<file path="src/rtl/atri_pps_timebase.sv">
// PPS timebase for the ATRI PHY: validates the external PPS, measures the
// clk_i period between accepted pulses and tracks lock plus a sub-second us count.
module atri_pps_timebase #(
  parameter int unsigned PPS_HOLDOFF_MS = 900,
  parameter int unsigned PPS_TIMEOUT_MS = 1100,
  parameter int unsigned NBITS_CYC      = 32,
  parameter int unsigned NBITS_US       = 20,
  parameter int unsigned NBITS_MS       = 11
) (
  input  logic                 clk_i,
  input  logic                 reset_n_i,
  input  logic                 pps_i,
  input  logic                 MHz_CE_i,
  input  logic                 KHz_CE_i,
  output logic                 pps_flag_o,
  output logic [31:0]          pps_count_o,
  output logic [NBITS_CYC-1:0] cycle_count_o,
  output logic                 cycle_valid_o,
  output logic [NBITS_US-1:0]  us_count_o,
  output logic                 pps_locked_o
);

  typedef enum logic [1:0] {
    ST_NOSYNC  = 2'd0,
    ST_HOLDOFF = 2'd1,
    ST_ARMED   = 2'd2
  } state_e;

  localparam logic [NBITS_MS-1:0] HOLDOFF_MS = NBITS_MS'(PPS_HOLDOFF_MS);
  localparam logic [NBITS_MS-1:0] TIMEOUT_MS = NBITS_MS'(PPS_TIMEOUT_MS);

  state_e               state_q, state_d;
  logic                 sync1_q, sync2_q, sync3_q;
  logic [1:0]           settle_q;
  logic                 rise;
  logic                 accept;
  logic                 accept_q;
  logic                 pps_flag_q;
  logic [NBITS_CYC-1:0] cyc_q, cyc_d, cyc_inc;
  logic [NBITS_MS-1:0]  ms_q, ms_d;
  logic [NBITS_US-1:0]  us_q, us_d;
  logic [31:0]          pps_count_q, pps_count_d;
  logic [NBITS_CYC-1:0] cycle_count_q, cycle_count_d;
  logic                 cycle_valid_q, cycle_valid_d;

  // The synchronizer refilling after reset with pps_i already high would look
  // like a fresh edge; edges are only qualified once the pipeline has settled.
  always_ff @(posedge clk_i or negedge reset_n_i) begin
    if (!reset_n_i) begin
      sync1_q  <= 1'b0;
      sync2_q  <= 1'b0;
      sync3_q  <= 1'b0;
      settle_q <= 2'd0;
    end else begin
      // NOTE: non-blocking assignments so every flop samples the pre-edge value;
      // blocking here would collapse the three-stage pipeline into one stage.
      sync1_q <= pps_i;
      sync2_q <= sync1_q;
      sync3_q <= sync2_q;
      if (settle_q != 2'd3) settle_q <= settle_q + 2'd1;
    end
  end

  assign rise    = sync2_q & ~sync3_q & (settle_q == 2'd3);
  assign cyc_inc = (&cyc_q) ? cyc_q : cyc_q + NBITS_CYC'(1);

  always_comb begin
    // NOTE: every variable gets a default before any branch, so no path
    // leaves one unassigned and no latch is inferred.
    state_d       = state_q;
    accept        = 1'b0;
    cyc_d         = cyc_inc;
    ms_d          = ms_q;
    us_d          = us_q;
    pps_count_d   = pps_count_q;
    cycle_count_d = cycle_count_q;
    cycle_valid_d = cycle_valid_q;

    if (KHz_CE_i && !(&ms_q)) ms_d = ms_q + NBITS_MS'(1);
    if (MHz_CE_i && !(&us_q)) us_d = us_q + NBITS_US'(1);

    case (state_q)
      ST_NOSYNC: begin
        if (rise) accept = 1'b1;
      end
      ST_HOLDOFF: begin
        // Rises here are discarded, even on the cycle holdoff expires.
        if (ms_q >= TIMEOUT_MS)      state_d = ST_NOSYNC;
        else if (ms_q >= HOLDOFF_MS) state_d = ST_ARMED;
      end
      ST_ARMED: begin
        if (rise)                    accept  = 1'b1;
        else if (ms_q >= TIMEOUT_MS) state_d = ST_NOSYNC;
      end
      default: state_d = ST_NOSYNC;
    endcase

    if (state_q != ST_NOSYNC && state_d == ST_NOSYNC) cycle_valid_d = 1'b0;

    // Accept overrides any same-cycle tick or timeout.
    if (accept) begin
      state_d     = ST_HOLDOFF;
      cyc_d       = '0;
      ms_d        = '0;
      us_d        = '0;
      pps_count_d = pps_count_q + 32'd1;
      if (state_q == ST_ARMED) begin
        cycle_count_d = cyc_inc;
        cycle_valid_d = 1'b1;
      end
    end
  end

  always_ff @(posedge clk_i or negedge reset_n_i) begin
    if (!reset_n_i) begin
      state_q       <= ST_NOSYNC;
      cyc_q         <= '0;
      ms_q          <= '0;
      us_q          <= '0;
      pps_count_q   <= '0;
      cycle_count_q <= '0;
      cycle_valid_q <= 1'b0;
      accept_q      <= 1'b0;
      pps_flag_q    <= 1'b0;
    end else begin
      state_q       <= state_d;
      cyc_q         <= cyc_d;
      ms_q          <= ms_d;
      us_q          <= us_d;
      pps_count_q   <= pps_count_d;
      cycle_count_q <= cycle_count_d;
      cycle_valid_q <= cycle_valid_d;
      accept_q      <= accept;
      pps_flag_q    <= accept_q;
    end
  end

  // The flag trails the counter clear by one edge, landing on the 4th edge
  // counted from the one that first samples pps_i high.
  assign pps_flag_o    = pps_flag_q;
  assign pps_count_o   = pps_count_q;
  assign cycle_count_o = cycle_count_q;
  assign cycle_valid_o = cycle_valid_q;
  assign us_count_o    = us_q;
  assign pps_locked_o  = (state_q != ST_NOSYNC);

endmodule

</file>
<file path="config.mk">
export PLATFORM = asap7
export DESIGN_NAME = atri_pps_timebase
export DESIGN_NICKNAME = d
export VERILOG_FILES = /design/src/rtl/atri_pps_timebase.sv
export SDC_FILE = /design/constraint.sdc
export NUM_CORES = 1
export LEC_CHECK = 0
export BUFFER_PORTS_ARGS = -buffer_cell BUFx4_ASAP7_75t_R
export CORE_UTILIZATION = 40
export CORNER = TC
export CTS_CLUSTER_DIAMETER = 8
export DETAILED_ROUTE_END_ITERATION = 10
export PLACE_DENSITY = 0.62
export SKIP_LAST_GASP = 1
export SYNTH_ARGS = -nofsm -noshare
export SYNTH_HDL_FRONTEND = slang
export SYNTH_SLANG_ARGS = --single-unit
</file>
<file path="constraint.sdc">
# times in ps, capacitances in fF
create_clock -name clk_i -period 778 [get_ports clk_i]
set_input_delay 38.9 -clock clk_i [delete_from_list [all_inputs] [get_ports clk_i]]
set_output_delay 38.9 -clock clk_i [all_outputs]
set_load 10 [all_outputs]
</file>
Yosys cells after proc, flatten, opt, wreduce, memory -nomap -nowiden
Cells that the tools add are included.
{ "totals": {"reg_bits": 137, "in_bits": 5, "out_inout_bits": 87, "wordCells": 59} }
{ "op_classes": {"n_addsub": 5, "order_cmp": 2, "n_eq_ne": 4, "n_mux": 17, "bitwise_logic": 3, "reduce_logical": 15} }
{ "ops": {"columns": ["op", "count"], "rows": [
  ["$add A32 B1 Y32 const B", 2],
  ["$mux W32", 2],
  ["$mux W20", 2],
  ["$reduce_and A32 Y1", 1],
  ["$mux W11", 2],
  ["$add A20 B1 Y20 const B", 1],
  ["$reduce_and A20 Y1", 1],
  ["$add A11 B1 Y11 const B", 1],
  ["$ge A11 B10 Y1 const B", 1],
  ["$ge A11 B11 Y1 const B", 1],
  ["$reduce_and A11 Y1", 1],
  ["$mux W2", 5],
  ["$pmux W2 S3", 1],
  ["$reduce_bool A2 Y1", 3],
  ["$mux W1", 5],
  ["$eq A2 B2 Y1 const B", 2],
  ["$logic_not A2 Y1", 2],
  ["$logic_and A1 B1 Y1", 3],
  ["$add A2 B1 Y2 const B", 1],
  ["$and A1 B1 Y1", 2],
  ["$eq A2 B1 Y1 const B", 1],
  ["$logic_not A1 Y1", 2],
  ["$ne A2 B2 Y1 const B", 1],
  ["$reduce_and A2 Y1", 1],
  ["other kinds (2)", 2]
]} }

Depth between registers and ports, before layout
Gate-level depths: netlist of run 1.
{ "logic_depth": {"depth_word": 10, "mapped_depth": 8, "depth_no_buf": 6} }

Worst setup path before layout of run 1
Ideal clock, no wire load.
{ "synth_timing": {"kind": "register -> register", "from": "register cyc_q[3]", "to": "register cyc_q[6]", "setup_ps": 19.9, "t_arrival_ps": 331.0, "t_required_ps": 758.1, "setup_slack_ps": 427.1, "path_stages_with_launch": 9, "n_path_buf": 3, "synth_period_minus_slack_ps": 350.9, "path_cell_list": "DFFASRHQNx1 > OR5x2 > OR4x1 > BUFx6f > OR4x1 > BUFx6f > BUFx12f > NAND3x2 > AND3x2"} }
{ "synth_via": {"elab_chain_len": 3, "word_cells_on_any_way": 4, "classes_between": "add/sub: 1; mux: 2; reduce/logical: 1"} }
{ "synth_lines": {"columns": ["item", "line_no", "text"], "rows": [
  ["start: declaration", "39", "logic [NBITS_CYC-1:0] cyc_q, cyc_d, cyc_inc;"],
  ["start signal: assignment", "127", "cyc_q <= cyc_d;"],
  ["$add A32 B1 Y32 / $reduce_and A32 Y1 (equally long branches)", "65", "assign cyc_inc = (&cyc_q) ? cyc_q : cyc_q + NBITS_CYC'(1);"],
  ["$mux W32 (*)", "65", null],
  ["$mux W32 (*)", "101", "if (accept) begin"],
  ["named net cyc_d[6]", "39", null]
]} }
Mark *: on every way through the listed nets, which the timed path passes. The rest lies on a longest branch.
A chain may end at the register's enable or synchronous reset.

Worst setup path in the final report of run 1
{ "layout_timing": {"from": "register settle_q[1]", "to": "register cycle_count_q[23] (netlist: cycle_count_o[23])"} }
{ "layout_via": {"elab_chain_len": 5} }
{ "layout_lines": {"columns": ["item", "line_no", "text"], "rows": [
  ["start: declaration", "34", "logic [1:0] settle_q;"],
  ["start signal: assignment", "60", "if (settle_q != 2'd3) settle_q <= settle_q + 2'd1;"],
  ["$eq A2 B2 Y1", "64", "assign rise = sync2_q & ~sync3_q & (settle_q == 2'd3);"],
  ["$and A1 B1 Y1", "64", null],
  ["$mux W1", "84, 92", null],
  ["$mux W1", null, null],
  ["$reduce_and A2 Y1 (no source line)", null, null],
  ["end signal: assignment", "131", "cycle_count_q <= cycle_count_d;"],
  ["end: declaration", "43", "logic [NBITS_CYC-1:0] cycle_count_q, cycle_count_d;"]
]} }
Every way passes these cells.

==> results of run 1 <==
[cells by family (layout without fill, tap and decap cells)]
logic type               Yosys count  count (layout)  synth area share
buffers and inverters            142             251            0.0720
AO/OA/AOI/OAI                    123             123             0.144
flip-flops                       137             137             0.498
AND/OR/NAND/NOR                  229             229             0.220
other                              1             137          0.000420
XOR/XNOR                          41              41            0.0631
adder cells (fa/ha/maj)            1               1           0.00126
[cell type report]
cell class | instances | area (um2)
tie | 137 | 5.99
fill | 1348 | 129
tap | 118 | 3.44
inverter | 118 | 5.16
sequential | 137 | 51.9
clock buffer | 22 | 4.33
clock inverter | 10 | 1.18
multi-input combinational | 394 | 44.7
timing repair buffer | 101 | 10.1
[what timing repair did]
| item | 4_1_cts | 5_1_grt |
|---|---|---|
| hold buffers | 4 | 1 |
| hold endpoints to repair | 66 | 1 |
| setup endpoints to repair | 0 | 0 |
[synthesized netlist by cell type (3+ instances only)]
cell type,n
DFFASRHQNx1,137
INVx1,118
AND2x2,39
AO21x1,36
XNOR2x2,36
OR3x1,35
OR4x1,26
OA21x2,24
AND3x1,22
NOR2x1,21
OR2x2,21
OAI21x1,20
BUFx2,19
NAND2x1,18
OR5x1,16
AO31x2,11
AND3x2,8
AOI21x1,8
OA211x2,8
AOI211x1,6
NAND3x2,6
NOR3x1,5
XOR2x2,5
AND4x1,4
AND5x1,4
BUFx6f,3
OA22x2,3
OA31x2,3
[metal layers]
metal	vias up	global-route usage
M1	2573	-
M2	3824	0.171
M3	297	0.143
M4	63	0.0234
M5	0	0.0213
M6	0	0
M7	-	0
[critical path, delay by kind of cell, from the launching register on]
family | cells | cell delay [ps]
AO/OA/AOI/OAI | 1 | 16
buffers and inverters | 3 | 156
flip-flops | 1 | 69
AND/OR/NAND/NOR | 4 | 174
[metrics by stage]
stage	hold slack, ps	util	area, um2
final	4.82	0.495	127
after global routing	1.22	0.495	127
after CTS	1.94	0.495	127
after detailed placement	47.9	0.472	121
after global placement	47.7	0.472	121
after floorplan	17.7	-	110
[state kept, by name (all words and copies together) (netlist names)]
| name | cells |
|---|---|
| us_count_o | 20 |
| sync1_q | 1 |
| ms_q | 11 |
| pps_count_o | 32 |
| settle_q | 2 |
| accept_q | 1 |
| state_q | 2 |
| cyc_q | 32 |
| sync3_q | 1 |
| sync2_q | 1 |
| pps_flag_o | 1 |
| cycle_count_o | 32 |
| cycle_valid_o | 1 |
[power by group through the flow]
| stage | sequential, W | clock (W) | combinational (W) |
|---|---|---|---|
| 3_5_place_dp | 0.000208 | 0 | 0.000227 |
| 4_1_cts | 0.000205 | 0.000216 | 0.000228 |
| 5_1_grt | 0.000207 | 0.000223 | 0.000235 |
| 2_1_floorplan | 0.000204 | 0 | 0.000176 |
| 6_report | 0.000204 | 0.000213 | 0.000226 |
| 3_3_place_gp | 0.000208 | 0 | 0.000226 |
[worst max-delay path by stage]
stage / slack, ps / end / cells past startpoint / start
2_1_floorplan: 427 / cyc_q[6] / 8 / cyc_q[3]
3_3_place_gp: 328 / cycle_count_o[23] / 8 / settle_q[1]
3_5_place_dp: 324 / cycle_count_o[23] / 8 / settle_q[1]
4_1_cts: 321 / cycle_count_o[23] / 8 / settle_q[1]
5_1_grt: 297 / cycle_count_o[23] / 8 / state_q[0]
6_report: 319 / cycle_count_o[23] / 8 / settle_q[1]
==> results.cfg, run 1 <==
[clocking]
post_cts_resized = 0
htree_levels = 4
cts_tree = built
postCtsSetupBuffers = 0
clock_latency_ps = 85
cts_buffers = 17
clockBufferDepth = 2
root_buffer = BUFx4
clkSinkCount = 137
clk_transition_reported_paths_ps = 15

[status]
status = finished clean

[critical_path]
worstSetupPathType = register to register
regToRegEndpoint = cycle_count_o[23]
worstSetupEndpointType = register
r2r_cells = 8
reg2reg_from = settle_q[1]
critPathMaxStageDelay_ps = 70
required_ps = 842
rrSetupSlack_ps = 319
critPathLaunchType = register
crit_path_cell_trace = OR2x2 > OR4x1 > BUFx3 > INVx1 > BUFx3 > AND2x2 > AND3x1 > AO21x1
worstPathArrival_ps = 522
crit_fanout = 57
critical-path-slowest-cell = AND2x2
path_common_cell = BUFx3

[drt]
drtAntennaViolNets = 0
m3_length_um = 943
drt_pass1_iterations = 4
drc = 0
top_layer = M5
vias_per_cell = 6.52
wl_m2_um = 795
wl_per_cell_um = 1.86
route.m4.wl_um = 143
drtIter0Drc = 118
dr_total_vias = 6757
wl_um = 1930

[final_layout]
final_cell_mix = DFFASRHQNx1 (137), TIEHIx1 (137), INVx1 (118), BUFx4 (92), AND2x2 (39)
synthToLayoutAreaGrowth_pct = 21.7
layout.cells.non_filler = 1037
diodes = 0
drive_gt1_frac = 0.330
fin_nets = 911

[hold_path]
whs_endpoint = ms_q[10]
hold_class = input port to register
holdPathStages = 4
hold_start = KHz_CE_i

[power]
seqPwrFrac = 0.318
worst_ir_drop_vdd_v = 0.00278
p_int_w = 0.000390
p_clk_frac = 0.331
switching_share = 0.394
power.switching_w = 0.000253
cellLeakagePower_nw = 99.8
power_frac_comb = 0.351
powerDensity_mw_per_mm2 = 5070
total_power_w = 0.000643

[timing]
setup_viol = 0
rsz0062_at_grt = false
worstMarginPinSlew_ps = 218
fin_crit_sh = 0.590
relSlewSlack = 0.320
fmaxAchievable_mhz = 2180
drv_slew = 0
period_minus_slack_ps = 459
clock_skew_ps = 5.80
worst_slack_ps = 319
setup_tns_ps = 0
hold_viol_final = 0

[place]
globalplace.congestion = 0.544
pre_cts_ws_ps = 324
dp_hpwl_um = 1320
dp.cells = 1000
io_buffers = 91

[run]
drv_cap = 0

[synth]
yosys_warnings = 1
syn_area_um2 = 104
avgSynthCellArea_um2 = 0.155
async_flop_share = 1.00
synthTopCellsByArea = DFFASRHQNx1 (50%), XNOR2x2 (5.5%), INVx1 (5.0%), AND2x2 (3.3%), AO21x1 (3.0%)
yosys_register_bits = 137
ys.flop_type = DFFASRHQNx1
synth_top_area_cell = DFFASRHQNx1
synth_top_area_share = 0.498
ys_seq_area_frac = 0.498
synth_cell_types = 36
syn_inst = 674

[die]
dieWidth_um = 18.1
die_h_um = 18.1
start_util = 0.407
die_area_um2 = 329
rows = 59
core-area_um2 = 256
io_pins = 92

[global_route]
grt_max_degree = 73
grt_pass1_vias = 6373
gr-total-overflow = 0
grt_usage = 0.0729
grt_pass1_wl_um = 3110
No activity file was read; power rests on OpenSTA's default activity.
==> inputs of run 2 (changes only) <==
- clock period: 778 -> 440 ps (I/O delays scaled with it)
==> run 2 against run 1 <==
Critical path type unchanged. Final cell count grew 1.2%. Utilization grew 0.36 points. Critical path depth shrank 2. Critical endpoint is now cyc_q[19].
==> results.cfg, run 2 (same netlist as run 1, synthesis figures left out) <==
[die]
die_area_um2 = 329
die_h_um = 18.1
dieWidth_um = 18.1
start_util = 0.407
io_pins = 92
rows = 59
core-area_um2 = 256

[global_route]
grt_max_degree = 57
grt_pass1_wl_um = 3160
gr-total-overflow = 0
grt_usage = 0.0746
grt_pass1_vias = 6402

[critical_path]
critical_path.top_delay_family = simple AND/OR/NAND/NOR gates
critPathMaxStageDelay_ps = 71
crit_buf_inv = 1
crit_fanout = 15
rrSetupSlack_ps = 58
worstSetupPathType = register to register
crit_path_cell_trace = OR5x1 > OR5x2 > OR4x1 > BUFx6f > NAND3x2 > AND3x2
critical-path-slowest-cell = DFFASRHQNx1
critPathLaunchType = register
worstPathArrival_ps = 445
required_ps = 503
worstSetupEndpointType = register

[timing]
rsz0062_at_grt = false
worstMarginPinSlew_ps = 237
hold_viol_final = 0
relSlewSlack = 0.261
drv_slew = 0
setup_viol = 0
fin_crit_sh = 0.868
whs_ps = 4.62
period_minus_slack_ps = 382
setup_tns_ps = 0
clock_skew_ps = 6.08
fmaxAchievable_mhz = 2620

[place]
dp.cells = 1006
dp_hpwl_um = 1360
globalplace.congestion = 0.577
io_buffers = 91
placed_cell_area_um2 = 122

[final_layout]
synthToLayoutAreaGrowth_pct = 22.6
fin_nets = 923
final_cell_mix = DFFASRHQNx1 (137), TIEHIx1 (137), INVx1 (118), BUFx4 (92), AND2x2 (39)
layout.cells.non_filler = 1049
diodes = 0
multi_input_area_um2 = 44.7
fill_cells = 1373
regArea_um2 = 51.9
fin_area_um2 = 128
drive_gt1_frac = 0.338

[clocking]
post_cts_resized = 0
cts_tree = built
clock_latency_ps = 85
clockBufferDepth = 2
root_buffer = BUFx4
cts_buffers = 17
clkSinkCount = 137
htree_levels = 4
clk_transition_reported_paths_ps = 15

[drt]
drc = 0
drt_pass1_iterations = 3
drtIter0Drc = 132
dr_total_vias = 6932
wl_per_cell_um = 1.88
drtAntennaViolNets = 0
vias_per_cell = 6.61
wl_um = 1970

[run]
drv_cap = 0

[power]
worst_ir_drop_vdd_v = 0.00341
powerDensity_mw_per_mm2 = 8770
cellLeakagePower_nw = 102

[status]
status = finished clean

[hold_path]
hold_class = input port to register
-- run 2: worst paths after layout --
path | startpoint | endpoint | cells after the start
max in group asynchronous | reset_n_i | accept_q | 5
max | cyc_q[16] | cyc_q[19] | 6
max reg2reg | cyc_q[16] | cyc_q[19] | 6
min reg2reg | accept_q | pps_flag_o | 1
min in group asynchronous | reset_n_i | cycle_count_o[24] | 5
min | MHz_CE_i | us_count_o[7] | 5
-- run 2: final cells by class --
cell class / instances / share of cell area
Clock buffer: 20 / 0.0309
Clock inverter: 12 / 0.0100
Inverter: 118 / 0.0404
Multi-Input combinational cell: 394 / 0.350
Sequential cell: 137 / 0.406
Tap cell: 118 / 0.0269
Tie cell: 137 / 0.0469
Timing Repair Buffer: 113 / 0.0883
-- run 2: metal layers --
layer,vias to the layer above,global-route usage,wire length (um)
M1,2597,-,-
M2,3959,0.177,800
M3,313,0.143,958
M4,63,0.0257,156
M5,0,0.0220,56
M6,0,0,0
M7,-,0,0
-- run 2: worst reg2reg max path, stage by stage, from the launching register on --
cell and delay (ps):
DFFASRHQNx1 71, OR5x1 60, OR5x2 66, OR4x1 68, BUFx6f 42, NAND3x2 25, AND3x2 31
-- run 2: timing repair --
| action | in CTS | in global routing |
|---|---|---|
| hold endpoints to repair | 80 | 0 |
| hold buffers | 11 | 0 |
| setup buffers | 0 | 0 |
-- run 2: power breakdown --
group	total, W	leakage, nW	switching, W	internal (W)
Combinational	0.000400	74.0	0.000243	0.000157
Sequential	0.000362	20.4	0.0000417	0.000320
Clock	0.000359	7.15	0.000161	0.000199
Total	0.00112	102	0.000445	0.000675
-- run 2: per-stage QoR --
| step | power (W) | setup slack [ps] | utilization |
|---|---|---|---|
| after CTS | 0.00113 | 61.8 | 0.499 |
| after detailed placement | 0.000767 | 64.0 | 0.475 |
| after global routing | 0.00116 | 51.2 | 0.499 |
| final | 0.00112 | 57.9 | 0.499 |
| after global placement | 0.000767 | 68.1 | 0.475 |
| after floorplan | 0.000673 | 89.1 | - |
==> inputs of run 3 (changes only) <==
- CORE_ASPECT_RATIO: default -> 0.6
==> run 3 against run 2 <==
Sequential power barely moved. Final cell count fell by 3.1%. Design area fell by 1.2%. Register-to-register slack improved by 9 ps.
==> results.cfg, run 3 (same netlist as run 1, synthesis figures left out) <==
[timing]
setup_tns_ps = 0
worstMarginPinSlew_ps = 175
drv_slew = 0
hold_viol_final = 0
relSlewSlack = 0.454
whs_ps = 7.58
worst_slack_ps = 67.0
rsz0062_at_grt = false
clock_skew_ps = 5.23
fin_crit_sh = 0.848
setup_viol = 0
period_minus_slack_ps = 373
fmaxAchievable_mhz = 2680

[clocking]
root_buffer = BUFx4
cts_buffers = 17
clk_transition_reported_paths_ps = 14
clkSinkCount = 137
ctsHoldBuffers = 10
clockBufferDepth = 2
cts_tree = built
postCtsSetupBuffers = 0
clock_latency_ps = 85
htree_levels = 4

[die]
die_area_um2 = 331
dieWidth_um = 22.8
io_pins = 92
start_util = 0.404
core-area_um2 = 258
die_h_um = 14.5
rows = 46

[place]
pre_cts_ws_ps = 74.8
dp_hpwl_um = 1480
io_buffers = 91
globalplace.congestion = 0.542

[critical_path]
critPathMaxStageDelay_ps = 70
critical-path-slowest-cell = DFFASRHQNx1
worstSetupPathType = register to register
required_ps = 505
critical_path.top_delay_family = simple AND/OR/NAND/NOR gates
crit_path_cell_trace = OR5x1 > OR5x2 > OR4x1 > BUFx6f > NAND3x2 > AND3x2
worstPathArrival_ps = 438
crit_fanout = 25
critPathLaunchType = register
worstSetupEndpointType = register
crit_buf_inv = 1

[global_route]
grt_max_degree = 65
grt_pass1_wl_um = 3270
use_m2 = 0.210
gr-total-overflow = 0
grtUsagem3 = 0.129
grt_usage = 0.0786
grt_pass1_vias = 6334
grt.busiest_layer = M2
m4_usage = 0.0248

[drt]
drtIter0Drc = 140
vias_per_cell = 6.94
drtAntennaViolNets = 0
dr_total_vias = 7052
drt_pass1_iterations = 3
wl_um = 2070
wl_per_cell_um = 2.04
drc = 0

[final_layout]
drive_gt1_frac = 0.333
synthToLayoutAreaGrowth_pct = 21.1
diodes = 0
final_cell_mix = DFFASRHQNx1 (137), TIEHIx1 (137), INVx1 (118), BUFx4 (92), AND2x2 (39)
fin_nets = 920

[power]
total_power_w = 0.00111
worst_ir_drop_vdd_v = 0.00454
powerDensity_mw_per_mm2 = 8770
cellLeakagePower_nw = 100

[status]
status = finished clean

[hold_path]
hold_class = input port to register

[run]
drv_cap = 0
[run 3: cell types whose count changed in the layout (fill, tap and decap cells not counted)]
cell,previous run,this run
INVx6,1,0
BUFx2,11,13
INVx5,2,0
INVx3,4,1
BUFx8,1,6
BUFx10,18,16
CKINVDCx5p33,1,0
BUFx6f,4,2
INVx4,4,1
[run 3: layer usage]
layer | share of wire | vias to the layer above | wire (um)
M2 | 0.48 | 3996 | 990
M6 | 0 | 0 | 0
M1 | - | 2587 | -
M4 | 0.072 | 80 | 150
M5 | 0.032 | 0 | 67
M3 | 0.42 | 389 | 861
M7 | 0 | - | 0
[run 3: tightest hold or removal path: stages]
cell,delay [ps]
BUFx2,15
BUFx4,28
INVx1,14
OAI21x1,9
AND3x1,17
[run 3: through the flow]
stage | cells | util | area [um2]
finish | 1016 | 0.489 | 126
floorplan | 810 | - | 110
detailed placement | 978 | 0.467 | 121
CTS | 1016 | 0.489 | 126
global route | 1016 | 0.489 | 126
global placement | 978 | 0.467 | 121
[run 3: area by class of cell]
class                   instances  area, um2
fillers                      1356        132
multi-input cells             394       44.7
clock buffers                  26       4.53
repair buffers                110       11.0
inverters                     118       5.16
clock inverters                 2      0.160
tie cells                     137       5.99
flip-flops and latches        137       51.9
well taps                      92       2.68
[run 3: worst paths after layout]
path	start	to	slack, ps	cells after the start
worst max-delay path	cyc_q[16]	cyc_q[1]	67	6
worst min-delay path	MHz_CE_i	us_count_o[7]	8	5
worst max register to register	cyc_q[16]	cyc_q[1]	67	6
worst min register to register	sync1_q	sync2_q	44	1
max in group asynchronous	reset_n_i	cyc_q[1]	361	5
min in group asynchronous	reset_n_i	pps_count_o[17]	8	5
[run 3: power breakdown]
group,switching (W),internal [W],leakage (nW)
clock,0.000137,0.000207,6.68
sequential,0.0000417,0.000320,20.4
combinational,0.000244,0.000157,73.3
total,0.000423,0.000684,100
